The PDK used here is ASAP7 with modified .lib files: the timing, capacitance and power values were changed, while the .lef, .gds and wire RC files are unchanged. All results below are for the modified .lib, and differ from what the original PDK gives.

`src/rtl/sat_adder_arbiter.sv`:
```
// Two-requester round-robin front end sharing one saturating add/sub datapath.
// Operands are captured on grant, the result is captured one cycle later, and a response pulses the cycle after that.
module sat_adder_arbiter #(
  parameter int WIDTH = 16,
  parameter bit SAT   = 1'b1
) (
  input  logic             clk,
  input  logic             rst_n,
  input  logic             req0_valid,
  input  logic [WIDTH-1:0] req0_a,
  input  logic [WIDTH-1:0] req0_b,
  input  logic             req0_sub,
  output logic             req0_ready,
  output logic             rsp0_valid,
  output logic [WIDTH-1:0] rsp0_sum,
  output logic             rsp0_ovfl,
  input  logic             req1_valid,
  input  logic [WIDTH-1:0] req1_a,
  input  logic [WIDTH-1:0] req1_b,
  input  logic             req1_sub,
  output logic             req1_ready,
  output logic             rsp1_valid,
  output logic [WIDTH-1:0] rsp1_sum,
  output logic             rsp1_ovfl,
  output logic             busy
);

  typedef enum logic [1:0] {IDLE, EXEC, RESP} state_t;

  localparam logic [WIDTH-1:0] SAT_MAX = {1'b0, {(WIDTH-1){1'b1}}};
  localparam logic [WIDTH-1:0] SAT_MIN = {1'b1, {(WIDTH-1){1'b0}}};

  state_t           state_q;
  logic             last_grant_q;
  logic             owner_q;
  logic             sub_q;
  logic [WIDTH-1:0] a_q;
  logic [WIDTH-1:0] b_q;
  logic [1:0]       rsp_valid_q;
  logic [WIDTH-1:0] rsp_sum_q [2];
  logic [1:0]       rsp_ovfl_q;

  logic             grant_vld;
  logic             grant_id;
  logic [WIDTH-1:0] b_eff;
  logic [WIDTH-1:0] raw_sum;
  logic             ovfl_d;
  logic [WIDTH-1:0] result_d;

  // On contention the requester that did not win last time is served.
  always_comb begin
    grant_vld = req0_valid | req1_valid;
    grant_id  = (req0_valid && req1_valid) ? ~last_grant_q : req1_valid;
  end

  assign req0_ready = (state_q == IDLE) && grant_vld && !grant_id;
  assign req1_ready = (state_q == IDLE) && grant_vld &&  grant_id;

  // Subtraction folds into the same adder as A + ~B + 1.
  always_comb begin
    b_eff   = sub_q ? ~b_q : b_q;
    raw_sum = a_q + b_eff + {{(WIDTH-1){1'b0}}, sub_q};
    if (sub_q) begin
      ovfl_d = (a_q[WIDTH-1] != b_q[WIDTH-1]) && (raw_sum[WIDTH-1] != a_q[WIDTH-1]);
    end else begin
      ovfl_d = (a_q[WIDTH-1] == b_q[WIDTH-1]) && (raw_sum[WIDTH-1] != a_q[WIDTH-1]);
    end
    if (SAT && ovfl_d) begin
      result_d = a_q[WIDTH-1] ? SAT_MIN : SAT_MAX;
    end else begin
      result_d = raw_sum;
    end
  end

  always_ff @(posedge clk or negedge rst_n) begin
    if (!rst_n) begin
      state_q      <= IDLE;
      last_grant_q <= 1'b1;
      owner_q      <= 1'b0;
      sub_q        <= 1'b0;
      a_q          <= '0;
      b_q          <= '0;
      rsp_valid_q  <= '0;
      rsp_sum_q[0] <= '0;
      rsp_sum_q[1] <= '0;
      rsp_ovfl_q   <= '0;
    end else begin
      rsp_valid_q <= '0;
      case (state_q)
        IDLE: begin
          if (grant_vld) begin
            a_q          <= grant_id ? req1_a   : req0_a;
            b_q          <= grant_id ? req1_b   : req0_b;
            sub_q        <= grant_id ? req1_sub : req0_sub;
            owner_q      <= grant_id;
            last_grant_q <= grant_id;
            state_q      <= EXEC;
          end
        end
        EXEC: begin
          rsp_sum_q[owner_q]   <= result_d;
          rsp_ovfl_q[owner_q]  <= ovfl_d;
          rsp_valid_q[owner_q] <= 1'b1;
          state_q              <= RESP;
        end
        RESP: begin
          state_q <= IDLE;
        end
        default: begin
          state_q <= IDLE;
        end
      endcase
    end
  end

  assign rsp0_valid = rsp_valid_q[0];
  assign rsp0_sum   = rsp_sum_q[0];
  assign rsp0_ovfl  = rsp_ovfl_q[0];
  assign rsp1_valid = rsp_valid_q[1];
  assign rsp1_sum   = rsp_sum_q[1];
  assign rsp1_ovfl  = rsp_ovfl_q[1];
  assign busy       = (state_q != IDLE);

endmodule

```
`config.mk`:
```
export PLATFORM = asap7
export DESIGN_NAME = sat_adder_arbiter
export DESIGN_NICKNAME = d
export VERILOG_FILES = /design/src/rtl/sat_adder_arbiter.sv
export SDC_FILE = /design/constraint.sdc
export NUM_CORES = 1
export LEC_CHECK = 0
export ABC_AREA = 1
export BC_NLDM_LIB_FILES = /design/modified/asap7sc7p5t_AO_RVT_FF_nldm_211120.lib /design/modified/asap7sc7p5t_INVBUF_RVT_FF_nldm_220122.lib /design/modified/asap7sc7p5t_OA_RVT_FF_nldm_211120.lib /design/modified/asap7sc7p5t_SIMPLE_RVT_FF_nldm_211120.lib /design/modified/asap7sc7p5t_SEQ_RVT_FF_nldm_220123.lib
export BUFFER_PORTS_ARGS = -buffer_cell BUFx2_ASAP7_75t_R
export CAP_MARGIN = 25
export CORE_ASPECT_RATIO = 0.7
export CORE_MARGIN = 0.5
export CORE_UTILIZATION = 30
export CORNER = BC
export DETAILED_ROUTE_END_ITERATION = 8
export PLACE_DENSITY = 0.53
export SLEW_MARGIN = 20
export SYNTH_ARGS = -nofsm -noshare
export SYNTH_HDL_FRONTEND = slang
export SYNTH_SLANG_ARGS = --single-unit
```
`constraint.sdc`:
```
# times in ps, capacitances in fF
create_clock -name clk -period 300 [get_ports clk]
set_clock_uncertainty 15 [all_clocks]
set_input_delay 90 -clock clk [delete_from_list [all_inputs] [get_ports clk]]
set_output_delay 90 -clock clk [all_outputs]
set_load 2 [all_outputs]
```
`asap7_excerpts/config.mk`:
```
# From asap7/config.mk (excerpt)
# The design's config.mk overrides what is set with ?=.
export DONT_USE_CELLS          = *x1p*_ASAP7* *xp*_ASAP7*
export DONT_USE_CELLS          += SDF* ICG*
export PLACE_DENSITY ?= 0.60
export MIN_ROUTING_LAYER       ?= M2
export MIN_CLK_ROUTING_LAYER   ?= M4
export MAX_ROUTING_LAYER       ?= M7
```
`asap7_excerpts/tech.lef`:
```
# From asap7/lef/asap7_tech_1x_201209.lef (excerpt)
LAYER M1
  TYPE ROUTING ;
  DIRECTION VERTICAL ;
  PITCH 0.036 ;
  WIDTH 0.018 ;
END M1
LAYER M2
  TYPE ROUTING ;
  DIRECTION HORIZONTAL ;
  WIDTH 0.018 ;
  PITCH 0.045 0.036 ;
END M2
LAYER M3
  TYPE ROUTING ;
  DIRECTION VERTICAL ;
  PITCH 0.036 ;
  WIDTH 0.018 ;
END M3
LAYER M4
  TYPE ROUTING ;
  DIRECTION HORIZONTAL ;
  PITCH 0.048 ;
  WIDTH 0.024 ;
END M4
LAYER M5
  TYPE ROUTING ;
  DIRECTION VERTICAL ;
  PITCH 0.048 ;
  WIDTH 0.024 ;
END M5
LAYER M6
  TYPE ROUTING ;
  DIRECTION HORIZONTAL ;
  PITCH 0.064 ;
  WIDTH 0.032 ;
END M6
LAYER M7
  TYPE ROUTING ;
  DIRECTION VERTICAL ;
  PITCH 0.064 ;
  WIDTH 0.032 ;
  TYPE ROUTING ;
  DIRECTION VERTICAL ;
END M7
# From asap7/lef/asap7sc7p5t_28_R_1x_220121a.lef (excerpt)
SITE asap7sc7p5t
  CLASS CORE ;
  SIZE 0.054 BY 0.270 ;
END asap7sc7p5t
```
`asap7_excerpts/setRC.tcl`:
```
# From asap7/setRC.tcl (excerpt)
# kohm/um and fF/um, for estimates until the routed wires are extracted.
set_layer_rc -layer M2 -resistance 4.62311E-02 -capacitance 1.84542E-01
set_layer_rc -layer M3 -resistance 3.63251E-02 -capacitance 1.53955E-01
set_layer_rc -layer M4 -resistance 2.03083E-02 -capacitance 1.89434E-01
set_layer_rc -layer M5 -resistance 1.93005E-02 -capacitance 1.71593E-01
set_layer_rc -layer M6 -resistance 1.18619E-02 -capacitance 1.76146E-01
set_layer_rc -layer M7 -resistance 1.25311E-02 -capacitance 1.47030E-01
set_wire_rc -signal -resistance 3.23151E-02 -capacitance 1.73323E-01
set_wire_rc -clock -resistance 5.13971E-02 -capacitance 1.44549E-01
```
`asap7_excerpts/modified/cells.lib`:
```
/* modified .lib (not the original values) */
/* Excerpt of the modified library that the flow read. Cells: for some kinds of gate, the type with
   the most total area after synthesis of run 1. Some cells of the worst setup path after layout of
   run 1 are included. Some of that path's arcs have their delay table, with only the index points
   near the path's slews and loads. Further tables are examples, with their first few index points
   only. All files have the units and conditions of the first. Other cells, attributes and tables
   are omitted. */
/* /design/modified/asap7sc7p5t_AO_RVT_FF_nldm_211120.lib (modified) */
library (asap7sc7p5t_AO_RVT_FF_nldm_211120) {
  delay_model : table_lookup;
  capacitive_load_unit (1,ff);
  leakage_power_unit : "1pW";
  time_unit : "1ps";
  voltage_unit : "1V";
  nom_voltage : 0.77;
  lu_table_template (delay_template_7x7_x1) {
    variable_1 : input_net_transition;
    variable_2 : total_output_net_capacitance;
  }
  cell (AO21x1_ASAP7_75t_R) {
    area : 0.08748;
    leakage_power () {
      value : 155.009;
    }
    pin (Y) {
      direction : output;
      function : "(A1 * A2) + (B)";
      timing () {
        related_pin : "A1";
        timing_sense : positive_unate;
        timing_type : combinational;
        cell_rise (delay_template_7x7_x1) {
          index_1 ("5, 10");
          index_2 ("0.72, 1.44");
          values ( \
            "14.8897, 17.6365", \
            "15.9499, 18.7012" \
          );
        }
      }
    }
    pin (A1) {
      direction : input;
      capacitance : 0.589008;
    }
    pin (A2) {
      direction : input;
      capacitance : 0.602464;
    }
    pin (B) {
      direction : input;
      capacitance : 0.60274;
    }
  }
}
/* /design/modified/asap7sc7p5t_INVBUF_RVT_FF_nldm_220122.lib (modified) */
library (asap7sc7p5t_INVBUF_RVT_FF_nldm_211120) {
  lu_table_template (delay_template_7x7_x1) {
    variable_1 : input_net_transition;
    variable_2 : total_output_net_capacitance;
  }
  cell (BUFx2_ASAP7_75t_R) {
    area : 0.0729;
    leakage_power () {
      value : 142.645;
    }
    pin (Y) {
      direction : output;
      function : "A";
      timing () {
        related_pin : "A";
        timing_sense : positive_unate;
        timing_type : combinational;
        cell_rise (delay_template_7x7_x1) {
          index_1 ("5, 10, 20");
          index_2 ("1.44, 2.88, 5.76");
          values ( \
            "11.9347, 14.0856, 17.8996", \
            "13.3688, 15.5142, 19.3305", \
            "15.9102, 18.0422, 21.8489" \
          );
        }
      }
    }
    pin (A) {
      direction : input;
      capacitance : 0.536649;
    }
  }
  cell (INVx11_ASAP7_75t_R) {
    area : 0.18954;
    pin (Y) {
      direction : output;
      function : "!A";
      timing () {
        related_pin : "A";
        timing_sense : negative_unate;
        timing_type : combinational;
        cell_rise (delay_template_7x7_x1) {
          index_1 ("10, 20, 40");
          index_2 ("11.52, 23.04, 46.08");
          values ( \
            "10.3837, 14.2943, 21.8211", \
            "13.3672, 18.2519, 26.0969", \
            "17.3535, 23.9633, 33.8949" \
          );
        }
      }
    }
    pin (A) {
      direction : input;
      capacitance : 5.5568;
    }
  }
  cell (INVx1_ASAP7_75t_R) {
    area : 0.04374;
    leakage_power () {
      value : 39.4656;
    }
    pin (Y) {
      direction : output;
      function : "!A";
    }
    pin (A) {
      direction : input;
      capacitance : 0.540136;
    }
  }
}
/* /design/modified/asap7sc7p5t_OA_RVT_FF_nldm_211120.lib (modified) */
library (asap7sc7p5t_OA_RVT_FF_nldm_211120) {
  lu_table_template (delay_template_7x7_x1) {
    variable_1 : input_net_transition;
    variable_2 : total_output_net_capacitance;
  }
  power_lut_template (power_template_7x7_x1) {
    variable_1 : input_transition_time;
    variable_2 : total_output_net_capacitance;
  }
  cell (OAI21x1_ASAP7_75t_R) {
    area : 0.11664;
    leakage_power () {
      value : 183.149;
    }
    pin (Y) {
      direction : output;
      function : "(!A1 * !A2) + (!B)";
      timing () {
        related_pin : "A2";
        timing_sense : negative_unate;
        timing_type : combinational;
        cell_rise (delay_template_7x7_x1) {
          index_1 ("5, 10, 20, 40");
          index_2 ("1.44, 2.88, 5.76, 11.52, 23.04");
          values ( \
            "7.31531, 10.1595, 15.8049, 27.0481, 49.5176", \
            "8.24015, 11.0969, 16.7506, 28.0101, 50.491", \
            "9.85431, 12.9428, 18.6242, 29.8839, 52.385", \
            "12.2632, 15.8416, 22.1714, 33.463, 55.9921" \
          );
        }
      }
      internal_power () {
        related_pin : "B";
        when : "(!A1 * A2)";
        rise_power (power_template_7x7_x1) {
          index_1 ("5, 10, 20");
          index_2 ("0.72, 1.44");
          values ( \
            "0.668013, 0.68093", \
            "0.652538, 0.660332", \
            "0.652723, 0.658638" \
          );
        }
      }
    }
    pin (A1) {
      direction : input;
      capacitance : 0.904623;
    }
    pin (A2) {
      direction : input;
      capacitance : 0.787612;
    }
    pin (B) {
      direction : input;
      capacitance : 1.00659;
    }
  }
}
/* /design/modified/asap7sc7p5t_SIMPLE_RVT_FF_nldm_211120.lib (modified) */
library (asap7sc7p5t_SIMPLE_RVT_FF_nldm_250407) {
  lu_table_template (delay_template_7x7) {
    variable_1 : input_net_transition;
    variable_2 : total_output_net_capacitance;
  }
  power_lut_template (power_template_7x7) {
    variable_1 : input_transition_time;
    variable_2 : total_output_net_capacitance;
  }
  cell (AND2x2_ASAP7_75t_R) {
    area : 0.08748;
    cell_leakage_power : 202.885;
    leakage_power () {
      value : 202.885;
    }
    pin (Y) {
      direction : output;
      function : "(A * B)";
      timing () {
        related_pin : "A";
        timing_sense : positive_unate;
        timing_type : combinational;
        cell_rise (delay_template_7x7) {
          index_1 ("5, 10");
          index_2 ("1.44, 2.88");
          values ( \
            "16.5656, 19.4021", \
            "17.6713, 20.5051" \
          );
        }
      }
    }
    pin (A) {
      direction : input;
      capacitance : 0.554216;
    }
    pin (B) {
      direction : input;
      capacitance : 0.565471;
    }
  }
  cell (FAx1_ASAP7_75t_R) {
    area : 0.20412;
    cell_leakage_power : 225.417;
    leakage_power () {
      value : 225.417;
    }
    pin (CON) {
      direction : output;
      function : "(!A * !B) + (!A * !CI) + (!B * !CI)";
      timing () {
        related_pin : "A";
        timing_sense : negative_unate;
        timing_type : combinational;
        cell_rise (delay_template_7x7) {
          index_1 ("5, 10");
          index_2 ("0.72, 1.44");
          values ( \
            "17.2767, 21.926", \
            "18.9425, 23.6074" \
          );
        }
      }
    }
    pin (SN) {
      direction : output;
      function : "(A * B * !CI) + (A * !B * CI) + (!A * B * CI) + (!A * !B * !CI)";
    }
    pin (A) {
      direction : input;
      capacitance : 1.55289;
    }
    pin (B) {
      direction : input;
      capacitance : 1.7039;
    }
    pin (CI) {
      direction : input;
      capacitance : 1.25498;
    }
  }
  cell (NAND2x1_ASAP7_75t_R) {
    area : 0.08748;
    cell_leakage_power : 93.4692;
    leakage_power () {
      value : 93.4692;
    }
    pin (Y) {
      direction : output;
      function : "(!A) + (!B)";
    }
    pin (A) {
      direction : input;
      capacitance : 1.06819;
    }
    pin (B) {
      direction : input;
      capacitance : 1.06974;
    }
  }
  cell (NAND2x2_ASAP7_75t_R) {
    area : 0.1458;
    pin (Y) {
      direction : output;
      function : "(!A) + (!B)";
      timing () {
        related_pin : "A";
        timing_sense : negative_unate;
        timing_type : combinational;
        cell_rise (delay_template_7x7) {
          index_1 ("10, 20");
          index_2 ("1.44, 2.88");
          values ( \
            "11.9662, 14.5645", \
            "15.6483, 18.7583" \
          );
        }
      }
      timing () {
        related_pin : "B";
        timing_sense : negative_unate;
        timing_type : combinational;
        cell_rise (delay_template_7x7) {
          index_1 ("10, 20, 40");
          index_2 ("1.44, 2.88, 5.76");
          values ( \
            "10.1414, 12.8536, 17.9859", \
            "13.018, 16.5949, 22.295", \
            "17.2425, 21.8918, 29.3738" \
          );
        }
      }
    }
    pin (A) {
      direction : input;
      capacitance : 2.0781;
    }
    pin (B) {
      direction : input;
      capacitance : 2.19954;
    }
  }
  cell (NOR2x1_ASAP7_75t_R) {
    area : 0.08748;
    cell_leakage_power : 49.084;
    leakage_power () {
      value : 49.084;
    }
    pin (Y) {
      direction : output;
      function : "(!A * !B)";
      timing () {
        related_pin : "A";
        timing_sense : negative_unate;
        timing_type : combinational;
        cell_fall (delay_template_7x7) {
          index_1 ("10, 20, 40, 80");
          index_2 ("1.44, 2.88, 5.76, 11.52");
          values ( \
            "6.98809, 9.34361, 13.9554, 23.0699", \
            "8.8759, 11.4811, 16.1211, 25.2468", \
            "11.47, 14.8557, 20.3779, 29.6557", \
            "14.9082, 19.3782, 26.6233, 38.025" \
          );
        }
      }
      internal_power () {
        related_pin : "B";
        rise_power (power_template_7x7) {
          index_1 ("5, 10, 20");
          index_2 ("0.72, 1.44, 2.88");
          values ( \
            "0.984893, 1.00765, 1.02596", \
            "0.959587, 0.978463, 1.00334", \
            "0.955115, 0.964693, 0.980557" \
          );
        }
      }
    }
    pin (A) {
      direction : input;
      capacitance : 0.99139;
    }
    pin (B) {
      direction : input;
      capacitance : 1.00481;
    }
  }
  cell (NOR3x1_ASAP7_75t_R) {
    area : 0.16038;
    pin (Y) {
      direction : output;
      function : "(!A * !B * !C)";
      timing () {
        related_pin : "A";
        timing_sense : negative_unate;
        timing_type : combinational;
        cell_rise (delay_template_7x7) {
          index_1 ("10, 20");
          index_2 ("2.88, 5.76, 11.52");
          values ( \
            "9.38794, 14.5534, 24.7747", \
            "11.3576, 16.5398, 26.7609" \
          );
        }
      }
    }
    pin (A) {
      direction : input;
      capacitance : 1.30606;
    }
    pin (B) {
      direction : input;
      capacitance : 1.27081;
    }
    pin (C) {
      direction : input;
      capacitance : 1.23505;
    }
  }
  cell (OR2x2_ASAP7_75t_R) {
    area : 0.08748;
    cell_leakage_power : 154.859;
    leakage_power () {
      value : 154.859;
    }
    pin (Y) {
      direction : output;
      function : "(A) + (B)";
      timing () {
        related_pin : "A";
        timing_sense : positive_unate;
        timing_type : combinational;
        cell_rise (delay_template_7x7) {
          index_1 ("5, 10");
          index_2 ("1.44, 2.88, 5.76");
          values ( \
            "13.4267, 15.6407, 19.5436", \
            "14.8937, 17.102, 21.0122" \
          );
        }
      }
    }
    pin (A) {
      direction : input;
      capacitance : 0.545413;
    }
    pin (B) {
      direction : input;
      capacitance : 0.54344;
    }
  }
  cell (TIEHIx1_ASAP7_75t_R) {
    area : 0.04374;
    cell_leakage_power : 0.994573;
    leakage_power () {
      value : 0.994573;
    }
    pin (H) {
      direction : output;
      function : "1";
    }
  }
  cell (XOR2x2_ASAP7_75t_R) {
    area : 0.16038;
    cell_leakage_power : 195.573;
    leakage_power () {
      value : 195.573;
    }
    pin (Y) {
      direction : output;
      function : "(A * !B) + (!A * B)";
      timing () {
        related_pin : "A";
        timing_sense : non_unate;
        timing_type : combinational;
        cell_rise (delay_template_7x7) {
          index_1 ("5, 10, 20");
          index_2 ("1.44, 2.88, 5.76");
          values ( \
            "28.3998, 31.5782, 36.9889", \
            "30.2038, 33.3873, 38.7968", \
            "33.3412, 36.5274, 41.9403" \
          );
        }
      }
    }
    pin (A) {
      direction : input;
      capacitance : 0.926118;
    }
    pin (B) {
      direction : input;
      capacitance : 1.00602;
    }
  }
}
/* /design/modified/asap7sc7p5t_SEQ_RVT_FF_nldm_220123.lib (modified) */
library (asap7sc7p5t_SEQ_RVT_FF_nldm_220123) {
  lu_table_template (delay_template_7x7) {
    variable_1 : input_net_transition;
    variable_2 : total_output_net_capacitance;
  }
  power_lut_template (passive_power_template_7x1) {
    variable_1 : input_transition_time;
  }
  cell (DFFASRHQNx1_ASAP7_75t_R) {
    area : 0.37908;
    leakage_power () {
      value : 228.805;
    }
    pin (QN) {
      direction : output;
      function : "IQN";
      timing () {
        related_pin : "CLK";
        timing_sense : non_unate;
        timing_type : rising_edge;
        cell_fall (delay_template_7x7) {
          index_1 ("10, 20");
          index_2 ("5.76, 11.52, 23.04");
          values ( \
            "48.6569, 61.7065, 84.982", \
            "51.0132, 64.0605, 87.3314" \
          );
        }
      }
    }
    pin (CLK) {
      direction : input;
      capacitance : 0.417616;
      internal_power () {
        when : "(!D * !RESETN * !SETN * !QN)";
        rise_power (passive_power_template_7x1) {
          index_1 ("5, 10, 20");
          values ( \
            "0.47499, 0.468117, 0.46146" \
          );
        }
      }
    }
    pin (D) {
      direction : input;
      capacitance : 0.517446;
    }
    pin (RESETN) {
      direction : input;
      capacitance : 0.666414;
    }
    pin (SETN) {
      direction : input;
      capacitance : 0.966502;
    }
    ff (IQN,IQNN) {
      clear : "!SETN";
      clocked_on : "CLK";
      next_state : "!D";
      preset : "!RESETN";
    }
  }
}
```
Results with the modified .lib:
# --- After elaboration in Yosys (flattened, before gate mapping) ---
# Index checks and enable logic that the tools add are counted.
totals:
  regBits: 73
  out_inout_bits: 39
  word_cells: 54
op_classes:
  addsub: 2
  n_lt_le_gt_ge: 4
  n_eq_ne: 5
  n_mux: 17
  bitwise: 4
  n_reduce_logical: 12
ops:
  columns: ["cell", "n"]
  rows:
  - ["16-bit two-way mux", 6]
  - ["32-bit bitwise mux", 1]
  - ["16-bit by 1-bit adder with 16-bit output", 1]
  - ["16-bit adder", 1]
  - ["16-bit demux with 1-bit select", 1]
  - ["16-bit inverter", 1]
  - ["1-bit logical AND", 8]
  - ["1-bit two-way mux", 4]
  - ["2-bit two-way mux", 2]
  - ["2-bit one-hot mux with 2 select lines", 1]
  - ["2-bit bitwise mux", 1]
  - ["2-bit by 1-bit equality test with 1-bit output (second input constant)", 1]
  - ["2-bit >= comparator (second input constant)", 1]
  - ["2-bit zero test", 1]
  - ["1-bit by 2-bit < comparator with 1-bit output (second input constant)", 1]
  - ["2-bit by 1-bit < comparator with 1-bit output (second input constant)", 1]
  - ["1-bit != test", 2]
  - ["2-bit != test (second input constant)", 1]
  - ["1-bit inverter with 2-bit output", 1]
  - ["2-bit AND reduction", 1]
  - ["2-bit nonzero test", 1]
  - ["1-bit demux with 1-bit select", 1]
  - ["1-bit equality test", 1]
  - ["1-bit >= comparator (second input constant)", 1]
  - ["3 further kinds", 3]

# --- Logic depth before layout (Yosys ltp) ---
# Gate-level depths: netlist of run 1.
logic_depth:
  ltp_word: 9
  depth_mapped: 16
  depth_no_buf: 14

# --- Worst setup path after synthesis of run 1 ---
# Ideal clock, no wire load.
synth_timing:
  path_kind: "input port to output port"
  from: "input port req0_valid"
  to: "output port req1_ready"
  t_arrival_ps: 189.8
  required_ps: 195.0
  path_slack_ps: 5.2
  cell_stages: 6
  path_buffers: 2
  path_cell_list: "INVx1 -> OA21x2 -> INVx1 -> NOR2x1 -> BUFx2 -> BUFx2"
synth_via:
  elab_chain_cells: 3
  elab_cells_between_ends: 5
  classes_between: "1 x mux; 1 x bitwise; 3 x reduce/logical"
synth_lines:
  columns: ["item", "line_no", "rtl"]
  rows:
  - ["start, declared", "9", "input logic req0_valid,"]
  - ["1-bit OR or 1-bit logical AND (tied branches)", "52, 53", null]
  - ["1-bit logical AND or 1-bit two-way mux (tied branches)", "57, 53", null]
  - ["1-bit logical AND *", "57", "assign req1_ready = (state_q == IDLE) && grant_vld && grant_id;"]
  - ["end, declared", "21", "output logic req1_ready,"]
# Every way passes the cells marked *; elsewhere a longest branch is shown, timed or not.

# --- Worst setup path in the final report of run 1 ---
layout_timing:
  from: "register sub_q"
  to: "register rsp_sum_q (netlist bit rsp1_sum[1])"
layout_via:
  elab_chain_cells: 8
  elab_cells_between_ends: 9
  classes_between: "2 x add/sub; 1 x eq/ne; 4 x mux; 2 x reduce/logical"
layout_lines:
  columns: ["item", "line_no", "rtl"]
  rows:
  - ["start, declared", "36", "logic sub_q;"]
  - ["start signal, assigned", "94", "sub_q <= grant_id ? req1_sub : req0_sub;"]
  - ["16-bit two-way mux", "61", "b_eff = sub_q ? ~b_q : b_q;"]
  - ["16-bit adder", "62", "raw_sum = a_q + b_eff + {{(WIDTH-1){1'b0}}, sub_q};"]
  - ["16-bit by 1-bit adder with 16-bit output", "62", null]
  - ["1-bit != test", "64, 66", null]
  - ["1-bit logical AND (on tied branches)", "66, 64", null]
  - ["1-bit two-way mux", "63", "if (sub_q) begin"]
  - ["16-bit two-way mux *", "68", "if (SAT && ovfl_d) begin"]
  - ["32-bit bitwise mux *", "101", "rsp_sum_q[owner_q] <= result_d;"]
  - ["end signal, assigned by index", "101", null]
  - ["end, declared", "40", "logic [WIDTH-1:0] rsp_sum_q [2];"]
# Marked as above.
# A chain may end at the register's enable or synchronous reset.

# --- The excerpt's cells in the synthesized netlist of run 1 ---
synth_cells_by_type:
  columns: ["lib_cell", "n", "total_area_um2"]
  rows:
  - ["DFFASRHQNx1", 73, 27.673]
  - ["NOR2x1", 129, 11.285]
  - ["OAI21x1", 57, 6.648]
  - ["NOR3x1", 38, 6.094]
  - ["AO21x1", 56, 4.899]
  - ["INVx1", 103, 4.505]
  - ["BUFx2", 19, 1.385]
  - ["XOR2x2", 8, 1.283]
  - ["NAND2x1", 14, 1.225]
  - ["NAND2x2", 6, 0.875]
  - ["AND2x2", 8, 0.700]
  - ["FAx1", 1, 0.204]
  - ["INVx11", 1, 0.190]
  - ["OR2x2", 2, 0.175]
  - ["TIEHIx1", 1, 0.044]
  - ["other types (14)", 97, 12.801]
  - ["all cells", 613, 79.986]

# --- Slew, load and delay along the final worst setup path of run 1 ---
# Loads are pin plus wire capacitance. Wire resistance can move a delay away from a plain table lookup.
layout_launch:
  path_kind: "flip-flop to flip-flop"
  launch_clock_arrival_ps: 43.5
layout_path_arcs:
  columns: ["lib_cell", "pins", "edge_in_out", "input_wire_delay_ps", "input_transition_ps", "load_fF", "arc_delay_ps"]
  rows:
  - ["DFFASRHQNx1", "CLK->QN", "rise->fall", 0.0, 15.9, 6.83, 52.4]
  - ["INVx11", "A->Y", "fall->rise", 0.2, 39.5, 39.52, 23.3]
  - ["NOR2x1", "A->Y", "rise->fall", 19.4, 76.9, 2.26, 17.1]
  - ["NOR3x1", "A->Y", "fall->rise", 0.1, 19.9, 3.19, 11.8]
  - ["NOR2x1", "A->Y", "rise->fall", 0.4, 18.3, 5.91, 15.5]
  - ["NAND2x2", "B->Y", "fall->rise", 1.2, 24.9, 1.64, 14.6]
  - ["NOR2x1", "B->Y", "rise->fall", 0.1, 15.8, 3.19, 10.1]
  - ["NAND2x2", "A->Y", "fall->rise", 0.2, 14.5, 2.11, 14.9]
  - ["NOR2x2", "B->Y", "rise->fall", 0.2, 16.5, 4.37, 8.5]
  - ["OAI21x1", "A2->Y", "fall->rise", 0.3, 12.3, 14.44, 32.6]
  - ["INVx8", "A->Y", "rise->fall", 2.5, 72.1, 8.14, 15.5]
  - ["OAI21x1", "A2->Y", "fall->rise", 2.2, 25.5, 1.82, 11.3]
  - ["OAI21x1", "A2->Y", "rise->fall", 0.1, 18.6, 0.67, 6.2]
layout_capture:
  t_arrival_ps: 304.2
  required_ps: 325.5
  path_slack_ps: 21.3

Results with the modified .lib:
==> results.md, run 1 <==
- Commonest non-fill, non-tap cell in the layout: NOR2x1
- Remaining DRCs: 0
- Most frequent cells in the layout: NOR2x1 (129), BUFx2 (108), INVx1 (103), DFFASRHQNx1 (73), TIEHIx1 (73)
- Worst slew margin: between 70 and 80%
- Remaining global-route overflow: 0
- Total of max-cap violations: 0
- Clock sink count: between 70 and 80
- RSZ-0062 raised after global routing: false
- Post-Syn Area: 80.0 µm²
- Post_cts resized: 0
- Input/output buffers: 108
- Row count: 50
- Total length of routed wires: 1760 µm
- Final Slew Violations: 0
- Cell taking the most area after synthesis: DFFASRHQNx1
- Filler cells: 1376
- Global-route usage over all layers: 7.38%
- Arr. time, crit path: between 300 and 400 ps
- Htree depth: 3
- Vias in the first global route: 5136
- Final setup violation count: 0
- Die H: around 15 µm
- Share of cells above drive strength 1: between 20% and 30%
- WP data required: 325 ps
- Vias per cell: 6.45
- Post-synth top area share: 34.6%
- Antenna Cells: 0
- Mapped Cells: 613
- Worst Hold Class: flip-flop to flip-flop
- Hold Slack: 16.8 ps
- Clock Tree Buf Depth: 2
- Fin Setup TNS: 0 ps
- Crit path cell chain: INVx11, NOR2x1, NOR3x1, NOR2x1, NAND2x2, NOR2x1, NAND2x2, NOR2x2, OAI21x1, INVx8, OAI21x1, OAI21x1
- TritonRoute pass-1 iters: 4
- Ranking of synthesized cells by area: DFFASRHQNx1 (35%), NOR2x1 (14%), OAI21x1 (8.3%)
- Largest net degree at the start of global routing: 35
- CP max stage delay: around 52 ps
- CP startpoint kind: flip-flop
- Outcome: finished clean
- Final ANT Viol Nets: 0
- Die W: 20.5 µm
- Starting Density: 30.5%
- Finished Core Util: 36.0%
- Crit Path Max Fanout: 28
- CP max-delay cell: DFFASRHQNx1
- Worst Tran Pin Value: 94.2 ps
- Wire per inst: 1.97 µm
- Distinct cells, synth: 29
- DR iter-0 viols: 91
- Area of the multi-input gates: about 45 µm²
- Final #Nets: 858
- Fin crit period: 279 ps
- Fmax: 3590 MHz
- Sequential-to-total area share from yosys stat: 34.6%
- Average cell area after synthesis: 0.130 µm²
- Critical setup path kind: flip-flop to flip-flop
- Clock transition at path regs: about 16 ps
- Final Cycle Share: 92.9%
- First-pass GRT wire length: 2720 µm
- Area of the core: 262 µm²
- # Post-CTS Setup Buffers: 0
- Synth warn: 1
- Post-cts hold buffer count: 0
- #FFs+latches synth: 73
- CP endpoint kind: flip-flop
- Die area: 301 µm²
- CTS Buf Count: 9
- Synthesis-to-layout area growth: 18.2%
- Clock Tree Root: BUFx4
- DP HPWL: approximately 1400 µm
- Register area: 27.7 µm²
- Clock latency on the worst-skew pair: 45 ps
- RD Place Congestion: 0.551
- Num ports: 109
- Final Hold Fails: 0
- CTS tree: done
- Via count: between 5000 and 6000
synthesized netlist by cell type:
master,count
AND2x2,8
AND3x1,2
AO21x1,56
AO221x1,7
AO22x1,23
AOI21x1,1
BUFx12f,2
BUFx2,19
BUFx3,2
BUFx6f,4
DFFASRHQNx1,73
FAx1,1
INVx1,103
INVx11,1
INVx2,4
INVx8,1
NAND2x1,14
NAND2x2,6
NOR2x1,129
NOR2x2,18
NOR3x1,38
NOR3x2,3
OA21x2,26
OA31x2,1
OAI21x1,57
OAI22x1,3
OR2x2,2
TIEHIx1,1
XOR2x2,8
state kept, by name, indices dropped and copies added, names as in the netlist:
register,cells
last_grant_q,1
rsp_ovfl_q,2
rsp_valid_q,2
state_q,2
rsp1_sum,16
rsp0_sum,16
sub_q,1
owner_q,1
a_q,16
b_q,16
metrics by stage:
stage	setup slack (ps)	cell area (µm²)	instances
global route	9.19	94.6	892
global placement	23.6	92.3	876
floorplan	5.17	83.1	685
CTS	23.8	94.6	892
detailed placement	23.9	92.3	876
finish	21.3	94.6	892
area by class of cell:
type | count | share of cell area (%)
Tie cell | 73 | 3.38
Sequential cell | 73 | 29.3
Timing Repair Buffer | 118 | 9.43
Clock inverter | 7 | 1.43
Tap cell | 100 | 3.08
Inverter | 109 | 5.36
Multi-Input combinational cell | 403 | 47.1
Clock buffer | 9 | 0.971
path summary, 6_finish.rpt:
check	cells past startpoint	end	startpoint	slack [ps]
setup / recovery	12	rsp1_sum[1]	sub_q	21
hold / removal	1	a_q[15]	a_q[15]	17
setup reg to reg	12	rsp1_sum[1]	sub_q	21
hold reg to reg	1	a_q[15]	a_q[15]	17
max in group asynchronous	2	b_q[2]	rst_n	175
min in group asynchronous	1	rsp0_sum[12]	rst_n	40
critical path: cells and delay by family (launching register included):
kind | cells | cell delay [ps]
buffers and inverters | 2 | 39
AO/OA/AOI/OAI | 3 | 50
AND/OR/NAND/NOR | 7 | 92
flip-flops | 1 | 52
metal layers:
metal	global-route usage, %	up-vias	wire, µm
M2	21.4	3159	888
M6	0	0	0
M5	1.60	0	42
M7	0	-	0
M3	11.3	308	681
M4	2.22	52	145
M1	-	2233	-
logic make-up after synthesis:
logic type / count (synthesis) / synth area share (%)
and+or+nand+nor: 220 / 30.0
other: 1 / 0.0547
xor gates and xnor gates: 8 / 1.60
adders and majority gates: 1 / 0.255
buffers and inverters: 136 / 9.68
DFF: 73 / 34.6
AOI/OAI and AO/OA: 174 / 23.8
Power of run 1 is not shown: default switching activity piles up to over one toggle a cycle in this logic, so the estimate is an artifact.
==> run 2, diff against run 1 <==
==> constraint.sdc (replaced) <==
# times in ps, capacitances in fF
create_clock -name clk -period 300 [get_ports clk]
set_clock_uncertainty 15 [all_clocks]
set_input_delay 60 -clock clk [delete_from_list [all_inputs] [get_ports clk]]
set_output_delay 60 -clock clk [all_outputs]
set_load 2 [all_outputs]
Results with the modified .lib:
==> run 2 against run 1 <==
Against the previous run: via count decreased by 1.1%; register-to-register slack improved by 2 ps; utilization shrank 0.16 points; wire length rose by 0.80%; setup slack better by 2.3 ps; non-clock buffer count did not move; clock-buffer cell count rose by 6; die area unchanged; critical path type unchanged; cell area shrank 0.45%; maximum frequency increased by 0.84%.
==> results.md, run 2 (same netlist as run 1, synthesis figures left out) <==
- Remaining global-route overflow: 0
- Die H: 14.7 µm
- DR iter-0 viols: 93
- CP max-delay cell: DFFASRHQNx1
- Htree depth: 3
- Wire length on M2: 883 µm
- Most frequent cells in the layout: NOR2x1 (129), BUFx2 (111), INVx1 (103), DFFASRHQNx1 (73), TIEHIx1 (73)
- Die area: 301 µm²
- R2R depth: 12
- Starting Density: a little under a third
- Top routing layer used: M5
- Row count: 50
- Share of cells above drive strength 1: 26.8%
- Final #Nets: 858
- Final setup violation count: 0
- Worst slew margin: between 60% and 70%
- Area of the core: 262 µm²
- Wire per inst: 1.99 µm
- Final Slew Violations: 0
- Final std cells w/o fill: about 890
- Global-route usage over all layers: between 7 and 8%
- Hold Slack: 9.11 ps
- Clock sink count: 73
- Crit Path Max Fanout: 31
- CTS Buf Count: 9
- Input/output buffers: roughly 110
- Total length of routed wires: 1770 µm
- Critical setup path kind: flip-flop to flip-flop
- Clock transition at path regs: 14 ps
- Arr. time, crit path: 301 ps
- Largest net degree at the start of global routing: 39
- CP max stage delay: 52 ps
- M4 routed WL: about 150 µm
- Synthesis-to-layout area growth: 17.7%
- CTS tree: done
- Worst hold path depth: 3
- RSZ-0062 raised after global routing: false
- DP HPWL: 1440 µm
- Total of max-cap violations: 0
- Post-cts hold buffer count: 0
- CP endpoint kind: flip-flop
- Clock latency on the worst-skew pair: 45 ps
- Fin crit period: 276 ps
- Final ANT Viol Nets: 0
- Clock Tree Root: BUFx4
- Antenna Cells: 0
- Dpl cells: between 800 and 900
- First-pass GRT wire length: ~2700 µm
- WP data required: 325 ps
- Crit path cell chain: BUFx6f, NOR2x1, NOR3x1, NOR2x1, NAND2x2, NOR2x1, NAND2x2, NOR2x2, OAI21x1, INVx8, OAI21x1, OAI21x1
- RD Place Congestion: 0.583
- Vias in the first global route: 5074
- Final Hold Fails: 0
- Post_cts resized: 0
- Vias per cell: ~6.4
- Outcome: finished clean
- TritonRoute pass-1 iters: 4
- Routed wl M3: 699 µm
- CP startpoint kind: flip-flop
- Fmax: 3620 MHz
- # Post-CTS Setup Buffers: 0
- Worst Tran Pin Value: 116 ps
- Remaining DRCs: 0
- Clock Tree Buf Depth: 2
- Final Cycle Share: 92.1%
- Num ports: 109
- Commonest non-fill, non-tap cell in the layout: NOR2x1
- Fin Setup TNS: 0 ps
- Die W: 20.5 µm
- Worst Hold Class: input port to flip-flop
- Via count: 5691
run 2: cell types whose count changed in the layout (fill, tap and decap cells not counted), sizes merged:
cell     change
BUF          +6
CKINVDC      -3
INV          -3
run 2: worst paths after layout:
| kind | startpoint | endpoint | slack, ps |
|---|---|---|---|
| worst max register to register | sub_q | rsp1_sum[1] | 24 |
| min in group asynchronous | rst_n | rsp0_sum[11] | 14 |
| worst max-delay path | sub_q | rsp1_sum[1] | 24 |
| worst min-delay path | req1_sub | sub_q | 9 |
| worst min register to register | a_q[15] | a_q[15] | 17 |
| max in group asynchronous | rst_n | b_q[13] | 191 |
run 2: per-stage QoR:
stage / utilization, % / cell area (µm²) / worst slack (ps)
2_1_floorplan: - / 83.1 / 65.2
3_3_place_gp: 35.2 / 92.3 / 38.5
3_5_place_dp: 35.2 / 92.3 / 35.4
4_1_cts: 35.9 / 94.2 / 31.0
5_1_grt: 35.9 / 94.2 / 14.4
6_report: 35.9 / 94.2 / 23.6
run 2: layout make-up:
type | instances | area [µm²]
fillers | 1330 | 168
multi-input cells | 403 | 44.5
flip-flops and latches | 73 | 27.7
repair buffers | 118 | 8.92
inverters | 109 | 5.07
tie cells | 73 | 3.19
well taps | 100 | 2.92
clock buffers | 15 | 1.78
clock inverters | 1 | 0.0729
run 2: metal layers:
layer,up-vias,global-route usage (%)
M7,-,0
M6,0,0
M5,0,1.66
M4,54,2.62
M3,283,11.5
M2,3121,20.8
M1,2233,-
run 2: critical path: cells and delay by family (launching register included):
kind / cells / cell delay, ps
simple gates: 7 / 91
buf+inv: 2 / 42
flops: 1 / 52
compound gates: 3 / 51
Power of run 2 is left out for the same reason.
==> run 3, diff against run 2 <==
Settings changed: CORE_MARGIN 0.5 to unset.
Clock period 300 ps to 330 ps, I/O delays scaled along.
Results with the modified .lib:
==> run 3 against run 2 <==
Against the previous run: sequential share of layout area down 0.073 points; hold slack improved by 6.4 ps; first-iteration DRC count is 65% higher; setup slack improved by 31 ps; non-clock buffer count decreased by 1; highest routed layer unchanged; maximum frequency increased by 0.51%; via count shrank 1.4%; cell area increased by 0.25%; register-to-register slack better by 31 ps; sequential cell count unchanged; critical endpoint unchanged; utilization up 0.089 points; global-route usage decreased by 0.59 points.
==> results.md, run 3 (same netlist as run 1, synthesis figures left out) <==
- Worst Hold Class: input port to flip-flop
- R2R depth: 12
- Slack of the critical path: 55.0 ps
- Worst slew margin: 56.9%
- Post-cts hold buffer count: 0
- Commonest non-fill, non-tap cell in the layout: NOR2x1
- Worst Hold Launch: req1_sub
- Reg2reg setup slack: 55 ps
- Input/output buffers: 108
- Final Cycle Share: 83.3%
- CP startpoint kind: flip-flop
- Outcome: finished clean
- Clock latency on the worst-skew pair: approximately 45 ps
- DR iter-0 viols: 153
- First-pass GRT wire length: 2840 µm
- Top routing layer used: M5
- Filler cells: 1393
- Worst Tran Pin Value: 138 ps
- Remaining DRCs: 0
- Remaining global-route overflow: 0
- Vias in the first global route: 5147
- Total length of routed wires: 1840 µm
- Synthesis-to-layout area growth: 18.0%
- Final ANT Viol Nets: 0
- CTS Buf Count: 9
- R2r endpoint: rsp1_sum[1]
- Crit Path Max Fanout: 31
- Starting Density: between 30% and 40%
- Via count: 5614
- Final setup violation count: 0
- Htree depth: 3
- Share of cells above drive strength 1: 26.7%
- Wire length on M2: 891 µm
- Area of the core: 262 µm²
- # Post-CTS Setup Buffers: 0
- Wire per inst: 2.06 µm
- Final std cells w/o fill: between 800 and 900
- M4 routed WL: between 150 and 200 µm
- Global-route usage over all layers: 6.79%
- Hold path endpoint: sub_q
- Num ports: 109
- CP max stage delay: about 52 ps
- Largest net degree at the start of global routing: 40
- CTS tree: done
- Vias per cell: 6.30
- Fmax: 3640 MHz
- Hold Slack: about 16 ps
- Post_cts resized: 0
- RSZ-0062 raised after global routing: false
- Clock Tree Root: BUFx4
- Clock Tree Buf Depth: 2
- Pre-CTS setup slack: 63.6 ps
- Fin Setup TNS: 0 ps
- Fin crit period: 275 ps
- Final #Nets: 857
- RD Place Congestion: between 0.5 and 0.6
- Dpl cells: 875
- Crit path cell chain: BUFx6f, NOR2x1, NOR3x1, NOR2x1, NAND2x2, NOR2x1, NAND2x2, NOR2x2, OAI21x1, INVx8, OAI21x1, OAI21x1
- Clock transition at path regs: about 17 ps
- CP max-delay cell: DFFASRHQNx1
- Most frequent cells in the layout: NOR2x1 (129), BUFx2 (108), INVx1 (103), DFFASRHQNx1 (73), TIEHIx1 (73)
- Arr. time, crit path: 298 ps
- Worst hold path depth: 3
- Total of max-cap violations: 0
- Die W: 21.5 µm
- TritonRoute pass-1 iters: 3
- Clock sink count: 73
- CP endpoint kind: flip-flop
- Routed wl M3: 719 µm
- Row count: 50
- Final Hold Fails: 0
- Antenna Cells: 0
- Die H: 15.7 µm
- Reg2reg start: sub_q
- WP data required: 353 ps
- Final Slew Violations: 0
- Die area: 337 µm²
- DP HPWL: 1510 µm
- Critical setup path kind: flip-flop to flip-flop
## run 3: worst max-delay path by stage
stage,cells after the start,start,to
2_1_floorplan,6,req0_valid,req1_ready
3_3_place_gp,12,sub_q,rsp1_sum[1]
3_5_place_dp,12,sub_q,rsp1_sum[1]
4_1_cts,12,sub_q,rsp0_sum[1]
5_1_grt,12,sub_q,rsp1_sum[1]
6_report,12,sub_q,rsp1_sum[1]
## run 3: area by class of cell
cell class / instances / area (µm²) / share of cell area (%)
inverter: 109 / 5.07 / 5.38
clock buffer: 9 / 0.919 / 0.973
timing repair buffer: 117 / 8.72 / 9.24
tap: 100 / 2.92 / 3.09
multi-input combinational: 403 / 44.5 / 47.2
sequential: 73 / 27.7 / 29.3
tie: 73 / 3.19 / 3.38
clock inverter: 7 / 1.37 / 1.45
## run 3: per-layer routing
layer | vias to the layer above | GRT usage, %
M3 | 254 | 10.5
M5 | 0 | 1.80
M4 | 69 | 2.82
M6 | 0 | 0
M7 | - | 0
M1 | 2231 | -
M2 | 3060 | 18.5
## run 3: stage by stage
stage | utilization, % | cell area, µm²
global route | 36.0 | 94.4
CTS | 36.0 | 94.4
floorplan | - | 83.1
finish | 36.0 | 94.4
global placement | 35.1 | 92.1
detailed placement | 35.1 | 92.1
## run 3: critical path: cells and delay by family, from the launching register on
kind / cells / cell delay, ps
AOI/OAI and AO/OA: 3 / 50
buffers and inverters: 2 / 43
DFF: 1 / 52
and+or+nand+nor: 7 / 90
Power of run 3 is left out for the same reason.
